===== src/rtl/button_pkg.sv =====
// rtl/button_pkg.sv - shared state encoding and counter-width helpers for the button debouncer
package button_pkg;

  typedef enum logic [1:0] {
    IDLE      = 2'd0,
    HELD      = 2'd1,
    REPEATING = 2'd2
  } hold_state_t;

  function automatic int debounce_width(input int stable_cycles);
    return $clog2(stable_cycles + 1);
  endfunction

  function automatic int hold_width(input int repeat_delay, input int repeat_period);
    return $clog2(((repeat_delay > repeat_period) ? repeat_delay : repeat_period) + 1);
  endfunction

endpackage


===== src/rtl/button_debounce_channel.sv =====
// rtl/button_debounce_channel.sv - one channel: synchroniser, debounce counter and press/repeat FSM
module button_debounce_channel
  import button_pkg::*;
#(
  parameter int SYNC_STAGES   = 2,
  parameter int STABLE_CYCLES = 65536,
  parameter int REPEAT_DELAY  = 30000000,
  parameter int REPEAT_PERIOD = 7500000
) (
  input  logic clock,
  input  logic reset,
  input  logic raw,
  input  logic repeat_en,
  output logic level,
  output logic press,
  output logic released,
  output logic held
);

  localparam int DW = debounce_width(STABLE_CYCLES);
  localparam int HW = hold_width(REPEAT_DELAY, REPEAT_PERIOD);
  localparam logic [DW-1:0] DEB_LAST    = DW'(STABLE_CYCLES - 1);
  localparam logic [DW-1:0] DEB_ONE     = DW'(1);
  localparam logic [HW-1:0] DELAY_LAST  = HW'(REPEAT_DELAY - 1);
  localparam logic [HW-1:0] PERIOD_LAST = HW'(REPEAT_PERIOD - 1);
  localparam logic [HW-1:0] HOLD_ONE    = HW'(1);
  localparam logic [HW-1:0] HOLD_MAX    = '1;

  logic [SYNC_STAGES-1:0] sync;
  logic                   s;
  logic [DW-1:0]          deb_cnt, deb_next;
  logic                   level_next, rise, fall;
  hold_state_t            state, state_next;
  logic [HW-1:0]          hold_cnt, hold_next, hold_inc;
  logic                   fire;
  logic                   press_next, released_next, held_next;

  assign s        = sync[SYNC_STAGES-1];
  assign hold_inc = (hold_cnt == HOLD_MAX) ? hold_cnt : hold_cnt + HOLD_ONE;

  always_comb begin
    deb_next   = deb_cnt;
    level_next = level;
    if (s == level) begin
      deb_next = '0;
    end else if (deb_cnt == DEB_LAST) begin
      deb_next   = '0;
      level_next = ~level;
    end else begin
      deb_next = deb_cnt + DEB_ONE;
    end
  end

  // Edges are taken from the level being written so press/release land in the same cycle as the new level.
  assign rise = level_next & ~level;
  assign fall = ~level_next & level;

  always_ff @(posedge clock or posedge reset) begin
    if (reset) begin
      sync     <= '0;
      deb_cnt  <= '0;
      level    <= 1'b0;
      state    <= IDLE;
      hold_cnt <= '0;
      press    <= 1'b0;
      released <= 1'b0;
      held     <= 1'b0;
    end else begin
      sync     <= {sync[SYNC_STAGES-2:0], raw};
      deb_cnt  <= deb_next;
      level    <= level_next;
      state    <= state_next;
      hold_cnt <= hold_next;
      press    <= press_next;
      released <= released_next;
      held     <= held_next;
    end
  end

  always_comb begin
    state_next = state;
    hold_next  = hold_cnt;
    fire       = 1'b0;
    if (fall) begin
      state_next = IDLE;
      hold_next  = '0;
    end else if (rise) begin
      state_next = HELD;
      hold_next  = '0;
    end else begin
      case (state)
        IDLE: hold_next = '0;
        HELD: begin
          if (!repeat_en) begin
            hold_next = '0;
          end else if (hold_cnt == DELAY_LAST) begin
            fire       = 1'b1;
            hold_next  = '0;
            state_next = REPEATING;
          end else begin
            hold_next = hold_inc;
          end
        end
        REPEATING: begin
          if (!repeat_en) begin
            state_next = HELD;
            hold_next  = '0;
          end else if (hold_cnt == PERIOD_LAST) begin
            fire      = 1'b1;
            hold_next = '0;
          end else begin
            hold_next = hold_inc;
          end
        end
        default: begin
          state_next = IDLE;
          hold_next  = '0;
        end
      endcase
    end
  end

  // A fall takes priority above, so a repeat due in the release cycle is dropped.
  always_comb begin
    press_next    = rise | fire;
    released_next = fall;
    held_next     = (state_next == REPEATING);
  end

endmodule


===== src/rtl/button_debouncer.sv =====
// rtl/button_debouncer.sv - N-channel button conditioner built from independent channel instances
module button_debouncer #(
  parameter int CHANNELS      = 8,
  parameter int SYNC_STAGES   = 2,
  parameter int STABLE_CYCLES = 65536,
  parameter int REPEAT_DELAY  = 30000000,
  parameter int REPEAT_PERIOD = 7500000
) (
  input  logic                clock,
  input  logic                reset,
  input  logic [CHANNELS-1:0] io_in,
  input  logic [CHANNELS-1:0] io_repeatEn,
  output logic [CHANNELS-1:0] io_level,
  output logic [CHANNELS-1:0] io_press,
  output logic [CHANNELS-1:0] io_release,
  output logic [CHANNELS-1:0] io_held
);

  for (genvar i = 0; i < CHANNELS; i++) begin : g_ch
    button_debounce_channel #(
      .SYNC_STAGES  (SYNC_STAGES),
      .STABLE_CYCLES(STABLE_CYCLES),
      .REPEAT_DELAY (REPEAT_DELAY),
      .REPEAT_PERIOD(REPEAT_PERIOD)
    ) u_ch (
      .clock    (clock),
      .reset    (reset),
      .raw      (io_in[i]),
      .repeat_en(io_repeatEn[i]),
      .level    (io_level[i]),
      .press    (io_press[i]),
      .released (io_release[i]),
      .held     (io_held[i])
    );
  end

endmodule


===== config.mk =====
export PLATFORM = asap7
export DESIGN_NAME = button_debouncer
export DESIGN_NICKNAME = d
export VERILOG_FILES = /design/src/rtl/button_pkg.sv /design/src/rtl/button_debounce_channel.sv /design/src/rtl/button_debouncer.sv
export SDC_FILE = /design/constraint.sdc
export NUM_CORES = 1
export LEC_CHECK = 0
export BUFFER_PORTS_ARGS = -buffer_cell BUFx2_ASAP7_75t_R
export CORE_MARGIN = 1
export CORE_UTILIZATION = 55
export CORNER = TC
export CTS_BUF_LIST = BUFx16f_ASAP7_75t_R
export DETAILED_ROUTE_END_ITERATION = 8
export PLACE_DENSITY = 0.74
export SLEW_MARGIN = 10
export SYNTH_ARGS = -nofsm -noshare
export SYNTH_HDL_FRONTEND = slang
export SYNTH_SLANG_ARGS = --single-unit

===== constraint.sdc =====
# times in ps, capacitances in fF
create_clock -name clock -period 1850 [get_ports clock]
set_input_delay 370 -clock clock [delete_from_list [all_inputs] [get_ports clock]]
set_output_delay 370 -clock clock [all_outputs]
set_load 0.5 [all_outputs]

# After elaboration in Yosys (flattened, before gate mapping)
# Index checks and enable logic that the tools add are counted.
# word_totals
ff_bits,400
latchBits,0
ramBits,0
rom_bits,0
input_bits,18
output_inout_bits,32
elab_cells,392
mem_count,0
# classes
addsub,16
mul,0
n_div,0
n_lt_le_gt_ge,0
n_eq_ne,64
n_shift,0
muxes,200
bitwise,40
n_reduce_logical,8
# op_table
op,count
$mux W25,56
$eq A25 B25 Y1 const B,16
$pmux W25 S2,8
$mux W17,16
$add A25 B1 Y25 const B,8
$eq A25 B23 Y1 const B,8
$add A17 B1 Y17 const B,8
$eq A17 B16 Y1 const B,8
$mux W2,40
$mux W1,64
$pmux W2 S3,8
$eq A2 B2 Y1 const B,16
$and A1 B1 Y1,16
$eq A2 B1 Y1 const B,8
$logic_not A2 Y1,8
$not A1 Y1,16
$pmux W1 S2,8
$eq A1 B1 Y1,8
$or A1 B1 Y1,8

# Logic depth before layout (Yosys ltp)
# Gate-level depths: netlist of the first run.
# depth
ltp_word,7
ltp_mapped,8

# Cells and area by module
# From an unflattened synthesis of the first run, not the netlist that was laid out.
# hier_totals
hier_cells,2108
hier_area_um2,313.864
# by_module_without_submodules
module,n_inst,cells_each,area_per_inst_um2
button_debounce_channel (g_ch[1].u_ch ...),6,259,38.608
button_debounce_channel (g_ch[7].u_ch),1,300,44.207
button_debounce_channel (g_ch[0].u_ch),1,254,38.010

# Worst setup path after synthesis of the first run
# No wires, ideal clock.
# synth_path
path_type,input port to flip-flop
from,in io_repeatEn[2]
to,reg g_ch[2].u_ch.press
arrival_time_ps,496.7
t_required_ps,1831.2
setup_slack_ps,1334.4
cell_stages,5
path_buffers,0
cell_sequence,AND4x1 > AND3x1 > AO32x1 > OA211x2 > OA21x2
# synth_between
elab_chain_len,5
elab_cells_between_ends,6
# synth_rtl
item,line,text
start: declaration,button_debouncer.sv:12,"input logic [CHANNELS-1:0] io_repeatEn,"
$mux W1 (on tied branches),"button_debounce_channel.sv:105, button_debounce_channel.sv:94",
$pmux W1 S2 (*),button_debounce_channel.sv:91,case (state)
$mux W1 (*),button_debounce_channel.sv:87,end else if (rise) begin
$mux W1 (*),button_debounce_channel.sv:84,if (fall) begin
$or A1 B1 Y1 (*),button_debounce_channel.sv:125,press_next = rise | fire;
via g_ch[2].u_ch.press_next,button_debounce_channel.sv:36,"logic press_next, released_next, held_next;"
end signal: assignment,button_debounce_channel.sv:74,press <= press_next;
end: declaration,button_debounce_channel.sv:15,"output logic press,"
# Mark *: on every way through the listed nets, which the timed path passes. The rest lies on a longest branch.

# Final worst setup path of the first run
# layout_path
from,reg g_ch[3].u_ch.held
to,out io_held[3]
# layout_rtl
item,line,text
start: declaration,button_debounce_channel.sv:17,output logic held
start signal: assignment,button_debounce_channel.sv:76,held <= held_next;
end: declaration,button_debouncer.sv:16,output logic [CHANNELS-1:0] io_held
# No word-level cell between the ends.

==> qor.yml, run 1 <==
min_path:
  min_from: "g_ch[6].u_ch.sync[0]"
  hp-class: "reg2reg"
  holdPathStages: 1
  min_to: "g_ch[6].u_ch.sync[1]"
sta:
  finalMaxSlewViolations: 0
  slew-limit-headroom: 0.0329
  period_share: 0.313
  fin_crit_ps: 580
  whs_ps: 41.5
  fmax_mhz: 1730
  skew_ps: 8.69
  rsz0062_at_grt: "no"
  hold_viol: 0
  tns_ps: 0
  tightest_slew_ps: 309
  setup_viol: 0
critical_path:
  worstPathRequired_ps: 1480
  worstPathCellList: "INVx1 -> BUFx2"
  setup.worst_path.end_class: "primary output"
  reg2reg_to: "g_ch[0].u_ch.hold_cnt[18]"
  path_max_fanout: 5
  slowest_delay_ps: 78
  arrival_ps: 210
  path_buf_inv: 2
  cp-start-kind: "register"
  r2r_slack_ps: 1370
  reg2regPathDepth: 6
  r2r-start: "g_ch[0].u_ch.hold_cnt[2]"
  crit_family: "flip-flops"
  crit_type: "reg2out"
  worst_path_max_delay_cell: "DFFASRHQNx1"
run:
  max_cap_viol_count: 0
run_status:
  status: "finished clean"
clock_tree:
  cts_buffer_depth: 3
  clk_pin_slew_ps: 18
  cts-hold-fix-buffers: 0
  cts_root_buf: "BUFx16f"
  cts_num_sinks: 392
  cts_tree: "built"
  htreeDepth: 1
  post_cts_resized: 0
  clk_latency_ps: 79
  post-cts-setup-buffers: 0
  cts_buffers: 23
finish:
  nets: 2403
  nFillCells: 2845
  syn_to_final_growth_pct: 9.26
  drive_above_1_share: 0.211
  diodes: 0
synth:
  yosysUniqueCellTypes: 34
  syn_avg_cell_area_um2: 0.151
  synth_cells: 2008
  async_flop_share: 1.00
  synth_seq_cells: 392
  ys.warnings.count: 1
  ys_seq_area_frac: 0.490
  synthesis.area_um2: 303
  synthFlopType: "DFFASRHQNx1"
grt:
  grtUsagem4: 0.0133
  gr-usage-all-layers: 0.0904
  grt_pass1_wl_um: 8320
  grt_pass1_vias: 18188
  grt.m3_usage: 0.194
  grt_overflow_total: 0
  grt_max_degree: 161
  grt.busiest_layer: "M2"
  grtUsagem2: 0.222
power:
  powerDensity_nw_per_um2: 1050
  clockPowerShare: 0.515
  p_comb_frac: 0.061
  peakVddDrop_v: 0.000622
  fin_total_pwr_mw: 0.348
  pwr-share-seq: 0.425
  leakage_nw: 230
  p_int_mw: 0.239
  switching_power_mw: 0.108
  switching_share: 0.312
route:
  drt_iter0_markers: 527
  drtAntennaViolNets: 0
  drc: 0
  vias: 19537
  routed_wl_um: 4870
  vias_per_cell: 7.60
  firstDrtPassIters: 4
  routedWlPerCell_um: 1.90
floorplanning:
  core_area_um2: 544
  initial_core_util: 0.557
  die-area_um2: 649
  die_h_um: 25.5
  dieWidth_um: 25.5
  rows: 86
  pin_count: 50
place:
  portBuffers: 49
  hpwl_um: 3360
  finalWeightedCongestion: 0.571
## cell usage in the layout (no fill, tap or decap), types with 33 or more instances in the layout
cell | Yosys | final
AND2x2 | 137 | 137
OR3x1 | 154 | 154
OA21x2 | 42 | 42
NOR2x1 | 56 | 56
NAND2x1 | 134 | 134
INVx1 | 166 | 167
OA211x2 | 46 | 46
TIEHIx1 | 1 | 392
OR2x2 | 76 | 76
OAI21x1 | 88 | 88
OR4x1 | 106 | 106
AND3x1 | 188 | 188
DFFASRHQNx1 | 392 | 392
OR5x1 | 64 | 64
AO21x1 | 33 | 33
BUFx2 | 86 | 49
XOR2x2 | 81 | 81
## worst max-delay path by stage
stage               depth (start not counted)  slack, ps         startpoint                        end
floorplan                                   1        389              reset    g_ch[0].u_ch.deb_cnt[0]
global placement                            4       1259     io_repeatEn[0]  g_ch[0].u_ch.hold_cnt[10]
detailed placement                          4       1252     io_repeatEn[0]  g_ch[0].u_ch.hold_cnt[14]
CTS                                         2       1266  g_ch[3].u_ch.held                 io_held[3]
global route                                2       1260  g_ch[3].u_ch.held                 io_held[3]
finish                                      2       1270  g_ch[3].u_ch.held                 io_held[3]
## synth_stat cells (28+ instances only)
cell type,count,area [µm²]
DFFASRHQNx1,392,149
AND3x1,188,16.4
INVx1,166,7.26
OR3x1,154,13.5
AND2x2,137,12.0
NAND2x1,134,11.7
OR4x1,106,10.8
OAI21x1,88,10.3
BUFx2,86,6.27
XOR2x2,81,13.0
OR2x2,76,6.65
OR5x1,64,7.46
NOR2x1,56,4.90
OA211x2,46,5.37
OA21x2,42,4.29
AO21x1,33,2.89
XNOR2x2,31,4.97
NOR3x1,30,4.81
AND4x1,28,2.86
## power by group through the flow
stage | registers [mW] | logic, mW | clock network [mW]
floorplan | 0.151 | 0.0185 | 0
global placement | 0.151 | 0.0206 | 0
detailed placement | 0.151 | 0.0209 | 0
CTS | 0.148 | 0.0209 | 0.182
global route | 0.148 | 0.0228 | 0.188
finish | 0.148 | 0.0211 | 0.179
## layer usage
layer  routed length, µm  vias up
M7                     0        -
M6                     0        0
M5                    82        0
M4                   325       74
M3                  2550      873
M2                  1920    11214
M1                     -     7376
## cells by family after synthesis
logic type                after synthesis  synth area share
xor gates and xnor gates              112            0.0593
buffers and inverters                 257            0.0463
and+or+nand+nor                       999             0.311
DFF                                   392             0.490
other                                   1          0.000144
AOI/OAI and AO/OA                     247            0.0923
## worst register-to-register path, delay by kind of cell, from the launching register on
| kind | cells | stage delay (ps) |
|---|---|---|
| AOI/OAI and AO/OA | 2 | 205 |
| and+or+nand+nor | 4 | 195 |
| DFF | 1 | 74 |
## area by class of cell
class	count	area, µm²	area share
clock buffer	23	7.38	0.0223
tap	172	5.02	0.0152
timing repair buffer	52	4.01	0.0121
clock inverter	17	1.28	0.00388
tie	392	17.1	0.0518
sequential	392	149	0.449
multi-input combinational	1358	140	0.424
inverter	166	7.30	0.0221
## metrics by stage
step / utilization / area, µm² / instances / setup WS, ps
after floorplan: - / 320 / 2399 / 389
after global placement: 0.592 / 322 / 2532 / 1259
after detailed placement: 0.592 / 322 / 2532 / 1252
after CTS: 0.608 / 331 / 2572 / 1266
after global routing: 0.608 / 331 / 2572 / 1260
final: 0.608 / 331 / 2572 / 1270
## sequential cells by signal (all words and copies together) (netlist names)
name                flops
g_ch.u_ch.level         8
g_ch.u_ch.deb_cnt     136
g_ch.u_ch.held          8
g_ch.u_ch.press         8
g_ch.u_ch.released      8
g_ch.u_ch.state         8
g_ch.u_ch.sync         16
g_ch.u_ch.hold_cnt    200
Power figures use the tool's default switching activity.
==> run 2, diff against run 1 <==
ABC_AREA = 1   (was unset)
PLACE_DENSITY = 0.76   (was 0.74)
clock period = 490 ps   (was 1850 ps; I/O delays follow)
==> run 2 against run 1 <==
Design area grew 15%. Count of clock-buffer cells in the layout unchanged. Wire length is 8.0% higher. Critical path depth is 7 higher. Power grew to 3.8 times the previous value. Critical endpoint is now g_ch[6].u_ch.hold_cnt[7]. Largest cell class is now multi-input combinational cells. Sequential share of layout area down 5.7 points. Via count is 7.3% higher. Register-to-register slack lost 1200 ps. Clock skew down 0.58 ps. First-iteration DRC count decreased by 31%.
==> qor.yml, run 2 <==
clock_tree:
  cts_buffers: 23
  cts_root_buf: "BUFx16f"
  cts_num_sinks: 392
  cts-hold-fix-buffers: 0
  clk_pin_slew_ps: 16
  htreeDepth: 1
  cts_buffer_depth: 3
  post_cts_resized: 0
  cts_tree: "built"
  post-cts-setup-buffers: 0
  clk_latency_ps: 78
finish:
  diodes: 0
  reg.largest.list: "g_ch.u_ch.hold_cnt: 200 flops, g_ch.u_ch.deb_cnt: 136 flops, g_ch.u_ch.sync: 16 flops"
  nets: 2935
  final_common_cell: "NOR2x1"
  largest_reg_flops: 200
  drive_above_1_share: 0.155
  syn_to_final_growth_pct: 8.55
  largest_register: "g_ch.u_ch.hold_cnt"
  most-common-layout-cells: "NOR2x1, DFFASRHQNx1, TIEHIx1, INVx1, NAND2x1"
place:
  portBuffers: 49
  finalWeightedCongestion: 0.560
  hpwl_um: 3930
  place_ws_ps: 133
route:
  top_layer: "M5"
  m3_length_um: 2830
  vias: 20966
  firstDrtPassIters: 4
  drtAntennaViolNets: 0
  routed_wl_um: 5260
  drt_iter0_markers: 363
  vias_per_cell: 6.63
  wl_m2_um: 2040
  drc: 0
  routedWlPerCell_um: 1.67
  m4_length_um: 317
floorplanning:
  rows: 93
  die-area_um2: 741
  core_area_um2: 632
  dieWidth_um: 27.2
  die_h_um: 27.2
  pin_count: 50
  initial_core_util: 0.553
power:
  powerDensity_nw_per_um2: 3480
  leakage_nw: 256
  peakVddDrop_v: 0.00285
synth:
  async_flop_share: 1.00
  synthesis.area_um2: 350
  synthFlopType: "DFFASRHQNx1"
  synth_top_cell_by_area: "DFFASRHQNx1"
  synth_cells: 2520
  synth_common_cells: "NOR2x1, DFFASRHQNx1, INVx1, NAND2x1, AND3x1"
  ys_seq_area_frac: 0.425
  synth_seq_cells: 392
  synthTopCellsByArea: "DFFASRHQNx1, NOR2x1, NAND2x1"
  ys.warnings.count: 1
  yosysUniqueCellTypes: 37
  syn_avg_cell_area_um2: 0.139
  post-synth-top-count-cell: "NOR2x1"
  synth_top_area_frac: 0.425
critical_path:
  crit_type: "reg2reg"
  cpMostUsedCell: "NOR2x1"
  path_max_fanout: 12
  slowest_delay_ps: 75
  worst_path_max_delay_cell: "DFFASRHQNx1"
  path_buf_inv: 1
  crit_family: "simple AND/OR/NAND/NOR gates"
  setup.worst_path.end_class: "register"
  worstPathCellList: "NOR2x1 -> NAND2x1 -> NOR2x1 -> NAND2x1 -> NOR2x1 -> INVx1 -> NAND2x1 -> XOR2x2 -> NOR2x1"
  worstPathRequired_ps: 543
  cp-start-kind: "register"
  arrival_ps: 414
sta:
  setup_viol: 0
  rsz0062_at_grt: "no"
  skew_ps: 8.11
  tns_ps: 0
  worst_slack_ps: 129
  hold_viol: 0
  fmax_mhz: 2770
  fin_crit_ps: 361
  period_share: 0.738
  slew-limit-headroom: 0.458
  finalMaxSlewViolations: 0
  tightest_slew_ps: 174
grt:
  grt_overflow_total: 0
  grt_pass1_vias: 20494
  grt_max_degree: 123
  grt_pass1_wl_um: 9120
  gr-usage-all-layers: 0.0874
run:
  max_cap_viol_count: 0
min_path:
  hp-class: "in2reg"
run_status:
  status: "finished clean"
-- run 2: cell types whose count changed after synthesis, moves of 35 or more --
cell	delta
NAND3x1	+81
NAND2x2	+35
NAND2x1	+156
AOI21x1	+74
OA211x2	-42
OR5x1	-64
OR4x1	-89
NOR2x1	+370
NOR2x2	+54
AND2x2	-59
INVx1	+196
OR2x2	-55
OR3x1	-110
BUFx2	-37
-- run 2: power by group --
group	internal, mW	switching [mW]
clock	0.330	0.324
sequential	0.553	0.0108
combinational	0.0248	0.0771
total	0.908	0.412
-- run 2: layer usage --
metal | track usage | vias up
M7 | 0 | -
M6 | 0 | 0
M5 | 0.0111 | 0
M4 | 0.0131 | 73
M3 | 0.194 | 674
M2 | 0.206 | 11967
M1 | - | 8252
-- run 2: area by class of cell --
| cell class | count | area, µm² |
|---|---|---|
| well taps | 233 | 6.79 |
| inverters | 369 | 16.5 |
| clock inverters | 12 | 0.700 |
| fillers | 3259 | 252 |
| repair buffers | 56 | 4.71 |
| clock buffers | 23 | 7.38 |
| multi-input cells | 1683 | 178 |
| flip-flops and latches | 392 | 149 |
| tie cells | 392 | 17.1 |
-- run 2: worst reg2reg max path, stage by stage (launching register included) --
cell and delay [ps]:
DFFASRHQNx1 75, NOR2x1 37, NAND2x1 25, NOR2x1 18, NAND2x1 20, NOR2x1 53
INVx1 45, NAND2x1 21, XOR2x2 32, NOR2x1 11
-- run 2: per-stage QoR --
stage	instances	hold slack [ps]	instance area [µm²]	total power, mW	utilization
final	3160	22.5	380	1.32	0.601
after global routing	3160	16.3	380	1.37	0.601
after CTS	3159	13.4	379	1.33	0.600
after detailed placement	3124	47.7	371	0.678	0.587
after global placement	3124	46.8	371	0.676	0.587
after floorplan	2911	46.6	367	0.670	-
-- run 2: worst paths after layout --
kind | start | endpoint | slack (ps) | depth (start not counted)
setup / recovery | g_ch[6].u_ch.hold_cnt[14] | g_ch[6].u_ch.hold_cnt[7] | 129 | 9
hold / removal | io_in[6] | g_ch[6].u_ch.sync[0] | 23 | 1
setup reg to reg | g_ch[6].u_ch.hold_cnt[14] | g_ch[6].u_ch.hold_cnt[7] | 129 | 9
hold reg to reg | g_ch[7].u_ch.sync[0] | g_ch[7].u_ch.sync[1] | 46 | 1
max in group asynchronous | reset | g_ch[7].u_ch.released | 276 | 4
min in group asynchronous | reset | g_ch[4].u_ch.hold_cnt[3] | 33 | 2
-- run 2: cells by family after synthesis --
kind of cell              after synthesis  synth area share
DFF                                   392             0.425
buffers and inverters                 444            0.0665
xor gates and xnor gates              100            0.0461
and+or+nand+nor                      1297             0.373
AOI/OAI and AO/OA                     286            0.0890
other                                   1          0.000125
